File: src/rtl/rs_issue_scheduler.sv
// Reservation-station issue scheduler.
// Each cycle it picks ready, not-yet-issued RS entries in round-robin order
// and loads them into free functional-unit issue slots. Entries stay marked
// as issued until they retire (done), so no entry is issued twice.
// flush_valid drops every grant and the whole issued mask.
//
// Per-slot FSM
//   state   | meaning
//   S_IDLE  | slot empty, fu_valid[f]=0
//   S_HOLD  | slot presents fu_idx[f] to FU f and waits for fu_ready[f]
module rs_issue_scheduler #(
    parameter int SIZE   = 8,
    parameter int NUM_FU = 2,
    parameter int IDXW   = $clog2(SIZE)
) (
    input  logic                   clk,
    input  logic                   rst,
    input  logic                   flush_valid,
    input  logic [SIZE-1:0]        ready,
    input  logic [SIZE-1:0]        done,
    output logic [NUM_FU-1:0]      fu_valid,
    output logic [NUM_FU*IDXW-1:0] fu_idx,
    input  logic [NUM_FU-1:0]      fu_ready,
    output logic [SIZE-1:0]        issued_mask,
    output logic [IDXW-1:0]        rr_ptr
);

    localparam logic [0:0] S_IDLE = 1'b0;
    localparam logic [0:0] S_HOLD = 1'b1;

    logic [0:0]       r_state [NUM_FU];
    logic [IDXW-1:0]  r_idx   [NUM_FU];
    logic [SIZE-1:0]  r_issued;
    logic [IDXW-1:0]  r_rr;

    logic [SIZE-1:0]   w_cand;
    logic [NUM_FU-1:0] w_free;
    logic [NUM_FU-1:0] w_gnt_v;
    logic [IDXW-1:0]   w_gnt_idx [NUM_FU];
    logic [SIZE-1:0]   w_gnt_mask;
    logic [IDXW-1:0]   w_last;
    logic              w_any;
    logic [IDXW-1:0]   w_scan;
    logic              w_placed;

    // Candidate set and free-slot set for this cycle.
    always_comb begin
        w_cand = ready & ~r_issued & ~done;
        w_free = '0;
        for (int f = 0; f < NUM_FU; f++) begin
            w_free[f] = (r_state[f] == S_IDLE) || fu_ready[f];
        end
    end

    // Round-robin scan from rr_ptr; the n-th candidate found goes to the
    // n-th free slot (lowest-numbered first). Nothing is granted on flush.
    always_comb begin
        w_gnt_v    = '0;
        w_last     = '0;
        w_any      = 1'b0;
        w_scan     = '0;
        w_placed   = 1'b0;
        for (int f = 0; f < NUM_FU; f++) begin
            w_gnt_idx[f] = '0;
        end
        for (int k = 0; k < SIZE; k++) begin
            w_scan   = r_rr + IDXW'(k);
            w_placed = 1'b0;
            if (w_cand[w_scan] && !flush_valid) begin
                for (int f = 0; f < NUM_FU; f++) begin
                    if (!w_placed && w_free[f] && !w_gnt_v[f]) begin
                        w_gnt_v[f]   = 1'b1;
                        w_gnt_idx[f] = w_scan;
                        w_placed     = 1'b1;
                        w_last       = w_scan;
                        w_any        = 1'b1;
                    end
                end
            end
        end
    end

    // One-hot of the entries granted this cycle, used to set issued_mask.
    always_comb begin
        w_gnt_mask = '0;
        for (int f = 0; f < NUM_FU; f++) begin
            if (w_gnt_v[f]) begin
                w_gnt_mask[w_gnt_idx[f]] = 1'b1;
            end
        end
    end

    // Slot FSMs: flush beats everything, a new grant reloads the slot,
    // otherwise done on the held entry or an FU accept empties it.
    always_ff @(posedge clk or negedge rst) begin
        if (!rst) begin
            for (int f = 0; f < NUM_FU; f++) begin
                r_state[f] <= S_IDLE;
                r_idx[f]   <= '0;
            end
        end else if (flush_valid) begin
            for (int f = 0; f < NUM_FU; f++) begin
                r_state[f] <= S_IDLE;
            end
        end else begin
            for (int f = 0; f < NUM_FU; f++) begin
                if (w_gnt_v[f]) begin
                    r_state[f] <= S_HOLD;
                    r_idx[f]   <= w_gnt_idx[f];
                end else if (r_state[f] == S_HOLD &&
                             (done[r_idx[f]] || fu_ready[f])) begin
                    r_state[f] <= S_IDLE;
                end
            end
        end
    end

    // Issued mask and round-robin pointer; the pointer moves to just past
    // the last entry granted and is left alone on idle or flush cycles.
    always_ff @(posedge clk or negedge rst) begin
        if (!rst) begin
            r_issued <= '0;
            r_rr     <= '0;
        end else if (flush_valid) begin
            r_issued <= '0;
        end else begin
            r_issued <= (r_issued & ~done) | w_gnt_mask;
            if (w_any) begin
                r_rr <= w_last + IDXW'(1);
            end
        end
    end

    // Slot state drives the outputs directly, so an async reset clears
    // fu_valid without waiting for a clock edge.
    always_comb begin
        fu_valid = '0;
        fu_idx   = '0;
        for (int f = 0; f < NUM_FU; f++) begin
            fu_valid[f]              = (r_state[f] == S_HOLD);
            fu_idx[f*IDXW +: IDXW]   = r_idx[f];
        end
    end

    assign issued_mask = r_issued;
    assign rr_ptr      = r_rr;

endmodule
File: config.mk
export PLATFORM = asap7
export DESIGN_NAME = rs_issue_scheduler
export DESIGN_NICKNAME = d
export VERILOG_FILES = /design/src/rtl/rs_issue_scheduler.sv
export SDC_FILE = /design/constraint.sdc
export NUM_CORES = 1
export LEC_CHECK = 0
export BUFFER_PORTS_ARGS = -buffer_cell BUFx2_ASAP7_75t_R
export CAP_MARGIN = 0
export CORE_MARGIN = 3
export CORE_UTILIZATION = 25
export CORNER = TC
export DETAILED_ROUTE_END_ITERATION = 6
export PLACE_DENSITY = 0.53
export RECOVER_POWER = 50
export SLEW_MARGIN = 20
export SYNTH_ARGS = -nofsm -noshare
export SYNTH_HDL_FRONTEND = slang
export SYNTH_SLANG_ARGS = --single-unit
File: constraint.sdc
# times in ps, capacitances in fF
create_clock -name clk -period 1426 [get_ports clk]
set_input_delay 71.3 -clock clk [delete_from_list [all_inputs] [get_ports clk]]
set_output_delay 71.3 -clock clk [all_outputs]
set_load 5 [all_outputs]
# Word-level counts from Yosys, hierarchy flattened
# Index checks and enable logic that the tools add are counted.
# word_totals
register_bits	19
word_cells	245
# classes
n_addsub	8
magnitude_cmp	14
muxes	141
n_bitwise	10
reduce_logical	66
# ops
op	n
3-bit 2-to-1 mux	39
1-bit 2-to-1 mux	70
3-bit by 4-bit less-than comparator with 1-bit output, second input constant	12
6-bit 2-to-1 mux	8
1-bit logical AND	34
1-bit binary-select mux with 3-bit select	10
8-bit bitwise AND	3
8-bit 2-to-1 mux	3
1-bit zero test	23
2-bit 2-to-1 mux	9
8-bit NOT	2
8-bit bitwise OR	2
3-bit adder, second input constant	4
3-bit by 1-bit adder with 3-bit output, second input constant	2
3-bit by 2-bit adder with 3-bit output, second input constant	2
1-bit demux with 3-bit select	2
3-bit by 1-bit >= comparator with 1-bit output, second input constant	2
2-bit AND reduction	3
3-bit nonzero test	2
1-bit logical OR	4
1-bit NOT	3

# Longest topological paths before layout
# Gate-level depths: netlist (run 1).
# depth
word_depth	83
ltp_mapped	16
mapped_depth_nobuf	13

# Least setup slack after synthesis (run 1)
# No wires, ideal clock.
# synth_path
path_type	register to register
start	register r_rr[2], in the netlist rr_ptr[2]
end	register r_rr[1], in the netlist rr_ptr[1]
t_arrival_ps	528.3
setup_slack_ps	869.3
stages_incl_launch_ff	15
path_buffers	1
path_cell_list	DFFASRHQNx1 -> BUFx6f -> XOR2x2 -> AND2x2 -> AO33x2 -> OR3x1 -> OA31x2 -> AOI22x1 -> AOI221x1 -> AO21x2 -> AO21x2 -> AO221x1 -> OA21x2 -> AND2x2 -> OAI22x1
# synth_between
elab_chain_len	38
elab_cells_between_ends	152
classes_between	add/sub (8); mux (93); reduce/logical (51)
# synth_rtl
item	line_no	source
start, declared	34	logic [IDXW-1:0] r_rr;
start signal, assigned	129	r_rr <= w_last + IDXW'(1);
parallel branches: the longest is 38 deep, another holds 3-bit by 1-bit adder with 3-bit output	--	
# Several ways; the timed one is not identified. The select of a mux whose other input is x is not followed.
# A chain may end at the register's enable or synchronous reset.

# Final worst setup path (run 1)
# layout_path
start	register r_rr[0], in the netlist rr_ptr[0]
end	register r_rr[1], in the netlist rr_ptr[1]
# Same word-level chain as after synthesis.

==> results of run 1 <==
## cells in the mapped netlist, types with 11 or more instances
cell type / n / share of area (%)
BUFx2: 23 / 3.4
DFFASRHQNx1: 19 / 14
OR4x1: 17 / 3.5
AO32x1: 11 / 2.6
AND3x1: 19 / 3.3
NAND2x1: 31 / 5.4
AND2x2: 39 / 6.8
OA21x2: 26 / 5.3
OR3x1: 21 / 3.7
OA211x2: 16 / 3.7
NOR2x1: 19 / 3.3
AO21x1: 34 / 5.9
AND4x1: 21 / 4.3
INVx1: 40 / 3.5
## cells by family (layout without fill, tap and decap cells)
kind of cell,count (synthesis),after routing
XOR/XNOR,10,10
other,1,19
adder cells (fa/ha/maj),2,2
flip-flops,19,19
AND/OR/NAND/NOR,187,187
AO/OA/AOI/OAI,156,156
buffers and inverters,69,87
## layout make-up
| class | instances | area [sq um] |
|---|---|---|
| fillers | 937 | 139 |
| multi-input cells | 355 | 38.8 |
| flip-flops and latches | 19 | 7.20 |
| repair buffers | 41 | 3.02 |
| well taps | 102 | 2.97 |
| inverters | 42 | 1.87 |
| tie cells | 19 | 0.831 |
| clock buffers | 4 | 0.379 |
## through the flow
| stage | util, % | instances |
|---|---|---|
| 2_1_floorplan | - | 462 |
| 3_3_place_gp | 28.2 | 578 |
| 3_5_place_dp | 28.2 | 578 |
| 4_1_cts | 28.4 | 582 |
| 5_1_grt | 28.4 | 582 |
| 6_report | 28.4 | 582 |
## layer usage
| layer | global-route usage [%] | up-vias | wire (um) | part of all wire, % |
|---|---|---|---|---|
| M1 | - | 1718 | - | - |
| M2 | 9.45 | 2585 | 573 | 36 |
| M3 | 9.38 | 312 | 792 | 49 |
| M4 | 1.39 | 49 | 157 | 9.8 |
| M5 | 1.42 | 2 | 79 | 4.9 |
| M6 | 0 | 0 | 3 | 0.19 |
| M7 | 0 | - | 0 | 0 |
## worst min path at each step
stage | end | slack [ps] | cells after the start
floorplan | fu_idx[0] | 50 | 0
global placement | fu_idx[1] | 77 | 1
detailed placement | fu_idx[1] | 78 | 1
CTS | rr_ptr[2] | 29 | 1
global route | fu_idx[4] | 30 | 1
finish | fu_idx[4] | 27 | 1
## state kept, by name, indices dropped and copies added, names as in the netlist
register and flops:
issued_mask 8, fu_valid 2, rr_ptr 3, fu_idx 6
==> key figures, run 1 <==
STA
  – Fin. max-slew vios: 0
  – Min Tclk post-route: 701 ps
  – Least-Margin Pin Slew: 234 ps
  – Fin worst setup slack: 725 ps
  – Fin Setup TNS: 0 ps
  – Max Clock Freq: 1.43 GHz
  – Hold_ws: 27.0 ps
  – Worst clock skew: 3.03 ps
  – Endpoints failing setup: 0
  – RSZ-0062 raised after global routing: false
  – Final period utilization: around half
  – Slew margin rel.: 26.8%
  – Fin. Hold Viols: 0

Drt
  – Pre-antenna DRT Iters: 4
  – Vias/cell: 8.02
  – ANT nets after route: 0
  – Final WL: 1610 um
  – Wire per inst: 2.76 um
  – Iteration-0 DRC Markers: 117
  – DR DRC count: 0
  – Routed via count: 4,666

Die
  – Core area: roughly 190 sq um
  – Die height: 20.1 um
  – Cell Rows: 51
  – Initial Utilization: 25.8%
  – Io pins: 40
  – Die area: 406 sq um
  – Chip width: 20.1 um

Yosys
  – Synth unique cells: 44
  – Synth Register Bits: 19
  – Xor/xnor share of the synthesized area: 3.24%
  – Adder-cell area share of the yosys netlist: 0.525%
  – Async set-reset flop share out of synthesis: 100%
  – Main combinational cell family by area after synthesis: compound AO/OA/AOI/OAI gates
  – Post-synthesis sequential area ratio: ~14%
  – Post-synthesis compound-gate area fraction: a little under two fifths
  – Cell Area, Synth: 50.0 sq um
  – Synth Warn #: 1
  – Top_reg_cell synth: DFFASRHQNx1
  – Post-synthesis simple-gate area fraction: 35.4%
  – Syn Area/Cell: 0.113 sq um
  – Syn Inst Count: 444

Worst setup path
  – Max Fanout on Critical Path: 32
  – Critical Path Max Stage Delay: 96 ps
  – Worst R2R Start: rr_ptr[0]
  – Worst path cell trace: BUFx3 -> INVx1 -> AND2x2 -> AO33x2 -> OR3x1 -> OA31x2 -> AOI22x1 -> AOI221x1 -> AO21x2 -> AO21x2 -> AO221x1 -> OA21x2 -> AND2x2 -> OAI22x1
  – CP Launch Type: flip-flop
  – Cells on worst reg2reg path: 14
  – R2r setup slk: 725 ps
  – Crit. Startpoint: rr_ptr[0]
  – Crit Path Class: reg2reg
  – CP Buf/Inv Count: 2
  – Slowest stage cell, crit path: INVx1
  – WP data required: 1462 ps
  – Arrival time of the worst setup path: ~740 ps
  – Worst r2r dst: rr_ptr[1]
  – Stages on the worst setup path: 14
  – CP Capture Type: flip-flop
  – CP delay by family, top: compound AO/OA/AOI/OAI gates
  – Critical Path Sink: rr_ptr[1]

Final layout
  – Inserted Diodes: 0
  – Layout area overhead: 10.0%
  – Nets: 502
  – Fraction of layout instances using a drive strength above 1: 34.0%
  – Most frequent cells in the layout: INVx1 (41), BUFx2 (40), AND2x2 (39)
  – Final instance area: 55.0 sq um
  – Most common cell after layout, fill and taps aside: INVx1

Place
  – Pre-CTS setup slack: 735 ps
  – Detailed Place HPWL: 1310 um
  – Placed inst area: about 55 sq um
  – GPL Wtd Cong: ~0.57
  – Port bufs: 39

Clock tree
  – Post-cts sizing count: 0
  – Cts hold-fix bufs: 0
  – TritonCTS Sinks: 19
  – Clock-pin slew on the worst setup and hold paths: 23 ps
  – CTS tree: done
  – Setup Buffers After CTS: 0
  – Worst-Skew Late Latency: 54 ps
  – Clock root cell: BUFx4
  – Clock buffer depth: 2
  – CTS buffer count: 3
  – H-Tree Depth: 1

Run
  – Max-cap viol count: 0

GRT
  – First-pass GRT wire length: 2330 um
  – Total gr overflow: 0
  – Largest net degree at the start of global routing: 33
  – Number of global-route vias before repair: 4,085
  – Tot GR Track Use: 4.48%

Min path
  – Hold Path Class: in2async

Outcome
  – Status: finished, final reports clean
Power of run 1 is not shown: default switching activity piles up to over one toggle a cycle in this logic, so the estimate is an artifact.
==> inputs of run 2 (changes only) <==
PLACE_DENSITY = 0.54   (was 0.53)
clock period = 583 ps   (was 1426 ps; I/O delays follow)
==> run 2 against run 1 <==
The flow now finishes with violations (hold timing). Die area is the same. Global-route usage up 0.12 points. Via count grew 3.1%. Maximum frequency increased by 24%. Register-to-register slack worse by 710 ps. Critical path type unchanged. Critical endpoint is now rr_ptr[2]. Largest cell class unchanged.
==> key figures, run 2 (synthesized netlist as in run 1, its figures left out) <==
Outcome
  – Status: finished with violations
  – Failing checks: hold timing

Clock tree
  – H-Tree Depth: 1
  – Clock buffer depth: 2
  – CTS tree: done
  – CTS buffer count: 3
  – Clock-pin slew on the worst setup and hold paths: 23 ps
  – Clock root cell: BUFx4
  – Worst-Skew Late Latency: 55 ps
  – TritonCTS Sinks: 19

Drt
  – Pre-antenna DRT Iters: 4
  – Iteration-0 DRC Markers: about 200
  – Vias/cell: about 8.0
  – ANT nets after route: 0
  – DR DRC count: 0
  – Wire per inst: 2.71 um
  – Final WL: 1640 um
  – Routed via count: 4,810

Worst setup path
  – Arrival time of the worst setup path: 602 ps
  – Max Fanout on Critical Path: 11
  – CP Capture Type: flip-flop
  – Critical Path Max Stage Delay: roughly 63 ps
  – CP Launch Type: flip-flop
  – Crit Path Class: reg2reg
  – Worst path cell trace: BUFx6f -> XOR2x2 -> AND2x2 -> AO33x2 -> OR3x1 -> OA31x2 -> AOI22x1 -> AOI221x1 -> OR2x2 -> OR3x1 -> AO221x1 -> AO22x1 -> AND3x1 -> OAI22x1
  – WP data required: a little over 600 ps
  – Slowest stage cell, crit path: DFFASRHQNx1
  – CP most frequent cell: OR3x1

Die
  – Initial Utilization: 25.8%
  – Io pins: 40
  – Die height: 20.1 um
  – Die area: between 400 and 500 sq um
  – Cell Rows: 51
  – Chip width: 20.1 um
  – Core area: about 190 sq um

Final layout
  – Layout area overhead: 14.3%
  – Final instance area: 57.2 sq um
  – Max reg flops: 8
  – Fraction of layout instances using a drive strength above 1: a little under two fifths
  – Fillers: between 900 and 1,000
  – Nets: 525
  – Most frequent cells in the layout: INVx1 (41), BUFx2 (40), AND2x2 (39)
  – Most common cell after layout, fill and taps aside: INVx1
  – Reg area: 7.20 sq um
  – Inserted Diodes: 0
  – Area occupied by multi-input gates: just under 40 sq um

STA
  – Max Clock Freq: 1.77 GHz
  – Final period utilization: 97.0%
  – RSZ-0062 raised after global routing: true
  – Min Tclk post-route: 566 ps
  – Fin. max-slew vios: 0
  – Endpoints failing setup: 0
  – Fin. Hold Viols: 4
  – Worst clock skew: 3.82 ps
  – Hold_ws: -1.87 ps
  – Slew margin rel.: 60.3%
  – Least-Margin Pin Slew: 127 ps

Place
  – Detailed Place HPWL: 1360 um
  – Port bufs: 39
  – Placed inst area: 56.6 sq um
  – GPL Wtd Cong: 0.616

GRT
  – Largest net degree at the start of global routing: 20
  – Total gr overflow: 0
  – Number of global-route vias before repair: 4,198
  – First-pass GRT wire length: between 2000 and 2500 um
  – Tot GR Track Use: 4.60%

Run
  – Max-cap viol count: 0

Min path
  – Hold Path Class: in2async
run 2: cell count changes in the layout (fill, tap and decap cells not counted), sizes merged:
cell	previous run	this run
BUF	45	67
INV	42	43
run 2: what timing repair did:
item | 4_1_cts | 5_1_grt
gates resized for setup | 0 | 1
hold endpoints to repair | 19 | 0
setup buffers | 0 | 1
hold buffers | 1 | 0
setup endpoints to repair | 0 | 8
run 2: cell type report:
type	count	area share, %
clock buffers	3	0.536
clock inverters	1	0.153
inverters	42	3.26
multi-input cells	355	67.8
flip-flops and latches	19	12.6
well taps	102	5.20
tie cells	19	1.45
repair buffers	64	8.98
run 2: final timing paths:
path / start / end / slack (ps) / depth (start not counted)
max in group asynchronous: rst / rr_ptr[2] / 561 / 2
max reg2reg: rr_ptr[1] / rr_ptr[2] / 17 / 14
min reg2reg: fu_idx[1] / fu_idx[1] / 78 / 1
max: rr_ptr[1] / rr_ptr[2] / 17 / 14
min: rst / fu_idx[4] / -2 / 2
min in group clk: flush_valid / issued_mask[4] / 1 / 2
run 2: layer usage:
layer  routed length (um)  GRT usage [%]
M7                      0              0
M6                      0              0
M5                     63           1.10
M4                    213           1.53
M3                    811           9.66
M2                    549           9.86
run 2: stage by stage:
step / hold slack, ps / TNS, ps / util, % / cells / setup slack [ps]
after floorplan: 7.99 / 0 / - / 462 / 26.3
after global placement: 46.2 / 0 / 29.1 / 599 / 7.98
after detailed placement: 45.3 / 0 / 29.1 / 599 / 2.86
after CTS: 0.0895 / 0 / 29.4 / 604 / 3.04
after global routing: 0.0285 / -1.72 / 29.5 / 605 / -1.72
final: -1.87 / 0 / 29.5 / 605 / 17.5
run 2: worst max-delay path: cells and delay by family, from the launching register on:
kind	cells	cell delay [ps]
compound gates	7	253
simple gates	5	157
flops	1	63
xor+xnor	1	40
buf+inv	1	27
Power of run 2 is left out for the same reason.
==> inputs of run 3 (changes only) <==
clock period = 470 ps   (was 583 ps; I/O delays follow)
==> run 3 against run 2 <==
The flow finishes with violations (setup timing). Non-clock buffer count up 129. Hold slack better by 11 ps. Clock skew down 0.95 ps. Die area unchanged. Via count up 8.8%. Critical path depth up 3. Maximum frequency up 4.0%. Setup slack worse by 91 ps. Cell count up 21%. Sequential share of layout area down 2.3 points. Critical endpoint is now issued_mask[5].
==> key figures, run 3 (synthesized netlist as in run 1, its figures left out) <==
Drt
  – Iteration-0 DRC Markers: 97
  – ANT nets after route: 0
  – Final WL: roughly 1700 um
  – M3 routed WL: 886 um
  – DR DRC count: 0
  – Vias/cell: around 7
  – Pre-antenna DRT Iters: 4
  – Wire per inst: 2.34 um
  – Routed via count: 5,232
  – M4 Routed Length: between 150 and 200 um
  – M2 wire length: 606 um

Place
  – Placed inst area: 67.2 sq um
  – Port bufs: 39
  – GPL Wtd Cong: 0.593
  – Detailed Place HPWL: 1460 um

STA
  – Worst clock skew: roughly 2.9 ps
  – Fin Setup TNS: -914 ps
  – Endpoints failing setup: 17
  – Min Tclk post-route: approximately 540 ps
  – Hold_ws: 8.77 ps
  – Fin. max-slew vios: 0
  – Final period utilization: 116%
  – Fin worst setup slack: -73.8 ps
  – RSZ-0062 raised after global routing: true
  – Least-Margin Pin Slew: 92.3 ps
  – Slew margin rel.: 71.1%
  – Fin. Hold Viols: 0
  – Max Clock Freq: 1.84 GHz

Worst setup path
  – Crit Path Class: reg2reg
  – Max Fanout on Critical Path: 5
  – Slowest stage cell, crit path: DFFASRHQNx1
  – Cells on worst reg2reg path: 17
  – R2r setup slk: -74 ps
  – Worst r2r dst: issued_mask[5]
  – CP most frequent cell: AND2x2
  – Worst R2R Start: rr_ptr[1]
  – CP Capture Type: flip-flop
  – Worst path cell trace: BUFx6f -> BUFx12f -> XOR2x2 -> AND2x2 -> AO33x2 -> BUFx3 -> NOR3x1 -> AO31x2 -> BUFx3 -> OR4x1 -> OR4x1 -> OA21x2 -> AND5x1 -> OAI22x1 -> AND2x2 -> AO221x1 -> AND2x2
  – WP data required: a little over 500 ps
  – Arrival time of the worst setup path: approximately 580 ps
  – Critical Path Max Stage Delay: 62 ps
  – CP Launch Type: flip-flop

Final layout
  – Layout area overhead: 39.4%
  – Util after Layout: around 36%
  – Most frequent cells in the layout: BUFx3 (136), BUFx2 (43), INVx1 (38)
  – Most common cell after layout, fill and taps aside: BUFx3
  – Final instance area: around 70 sq um
  – Nets: 654
  – Inserted Diodes: 0
  – Max reg flops: 8
  – Fraction of layout instances using a drive strength above 1: 51.4%

GRT
  – Number of global-route vias before repair: 4,750
  – Total gr overflow: 0
  – Largest net degree at the start of global routing: 20
  – First-pass GRT wire length: 2570 um
  – Tot GR Track Use: 4.89%

Die
  – Die area: approximately 410 sq um
  – Io pins: 40
  – Initial Utilization: approximately a quarter
  – Core area: between 150 and 200 sq um
  – Chip width: 20.1 um
  – Cell Rows: 51
  – Die height: slightly above 20 um

Clock tree
  – TritonCTS Sinks: 19
  – CTS tree: done
  – Worst-Skew Late Latency: 53 ps
  – Clock root cell: BUFx4
  – CTS buffer count: 3
  – Clock buffer depth: 2
  – Clock-pin slew on the worst setup and hold paths: 22 ps
  – H-Tree Depth: 1

Outcome
  – Status: finished with violations
  – Failing checks: setup timing

Min path
  – Hold Path Class: in2async

Run
  – Max-cap viol count: 0
-- run 3: metrics by stage --
stage | instances | worst slack (ps)
2_1_floorplan | 462 | -79.7
3_3_place_gp | 714 | -81.4
3_5_place_dp | 714 | -86.4
4_1_cts | 731 | -72.2
5_1_grt | 734 | -85.2
6_report | 734 | -73.8
-- run 3: layout make-up --
class | instances | area (sq um)
multi-input combinational | 355 | 39.2
inverter | 42 | 1.91
clock buffer | 4 | 0.379
tap | 102 | 2.97
fill | 942 | 124
sequential | 19 | 7.20
timing repair buffer | 193 | 17.3
tie | 19 | 0.831
-- run 3: how the worst max path moves through the flow --
stage | depth (start not counted) | start | slack [ps] | end
finish | 17 | rr_ptr[1] | -74 | issued_mask[5]
global placement | 15 | rr_ptr[1] | -81 | rr_ptr[1]
global route | 17 | rr_ptr[1] | -85 | issued_mask[5]
floorplan | 14 | rr_ptr[2] | -80 | rr_ptr[1]
detailed placement | 15 | rr_ptr[1] | -86 | rr_ptr[1]
CTS | 16 | rr_ptr[1] | -72 | issued_mask[5]
-- run 3: timing repair --
item                                    4_1_cts  5_1_grt
pin swaps                                    28       15
resized for setup                            14        6
endpoints found under the setup margin       17       17
setup buffers                                11        3
endpoints found under the hold margin        19        0
cloned                                        1        0
hold buffers                                  2        0
-- run 3: metal layers --
layer  GRT usage [%]  up-vias
M7                 0        -
M6                 0        0
M5             0.999        2
M4              1.32       41
M3              10.6      306
M2              10.5     2861
M1                 -     2022
-- run 3: worst max-delay path, delay by kind of cell (launching register included) --
kind | cells | cell delay [ps]
AO/OA/AOI/OAI | 5 | 135
XOR/XNOR | 1 | 36
buffers and inverters | 4 | 84
flip-flops | 1 | 62
AND/OR/NAND/NOR | 7 | 204
Power of run 3 is left out for the same reason.
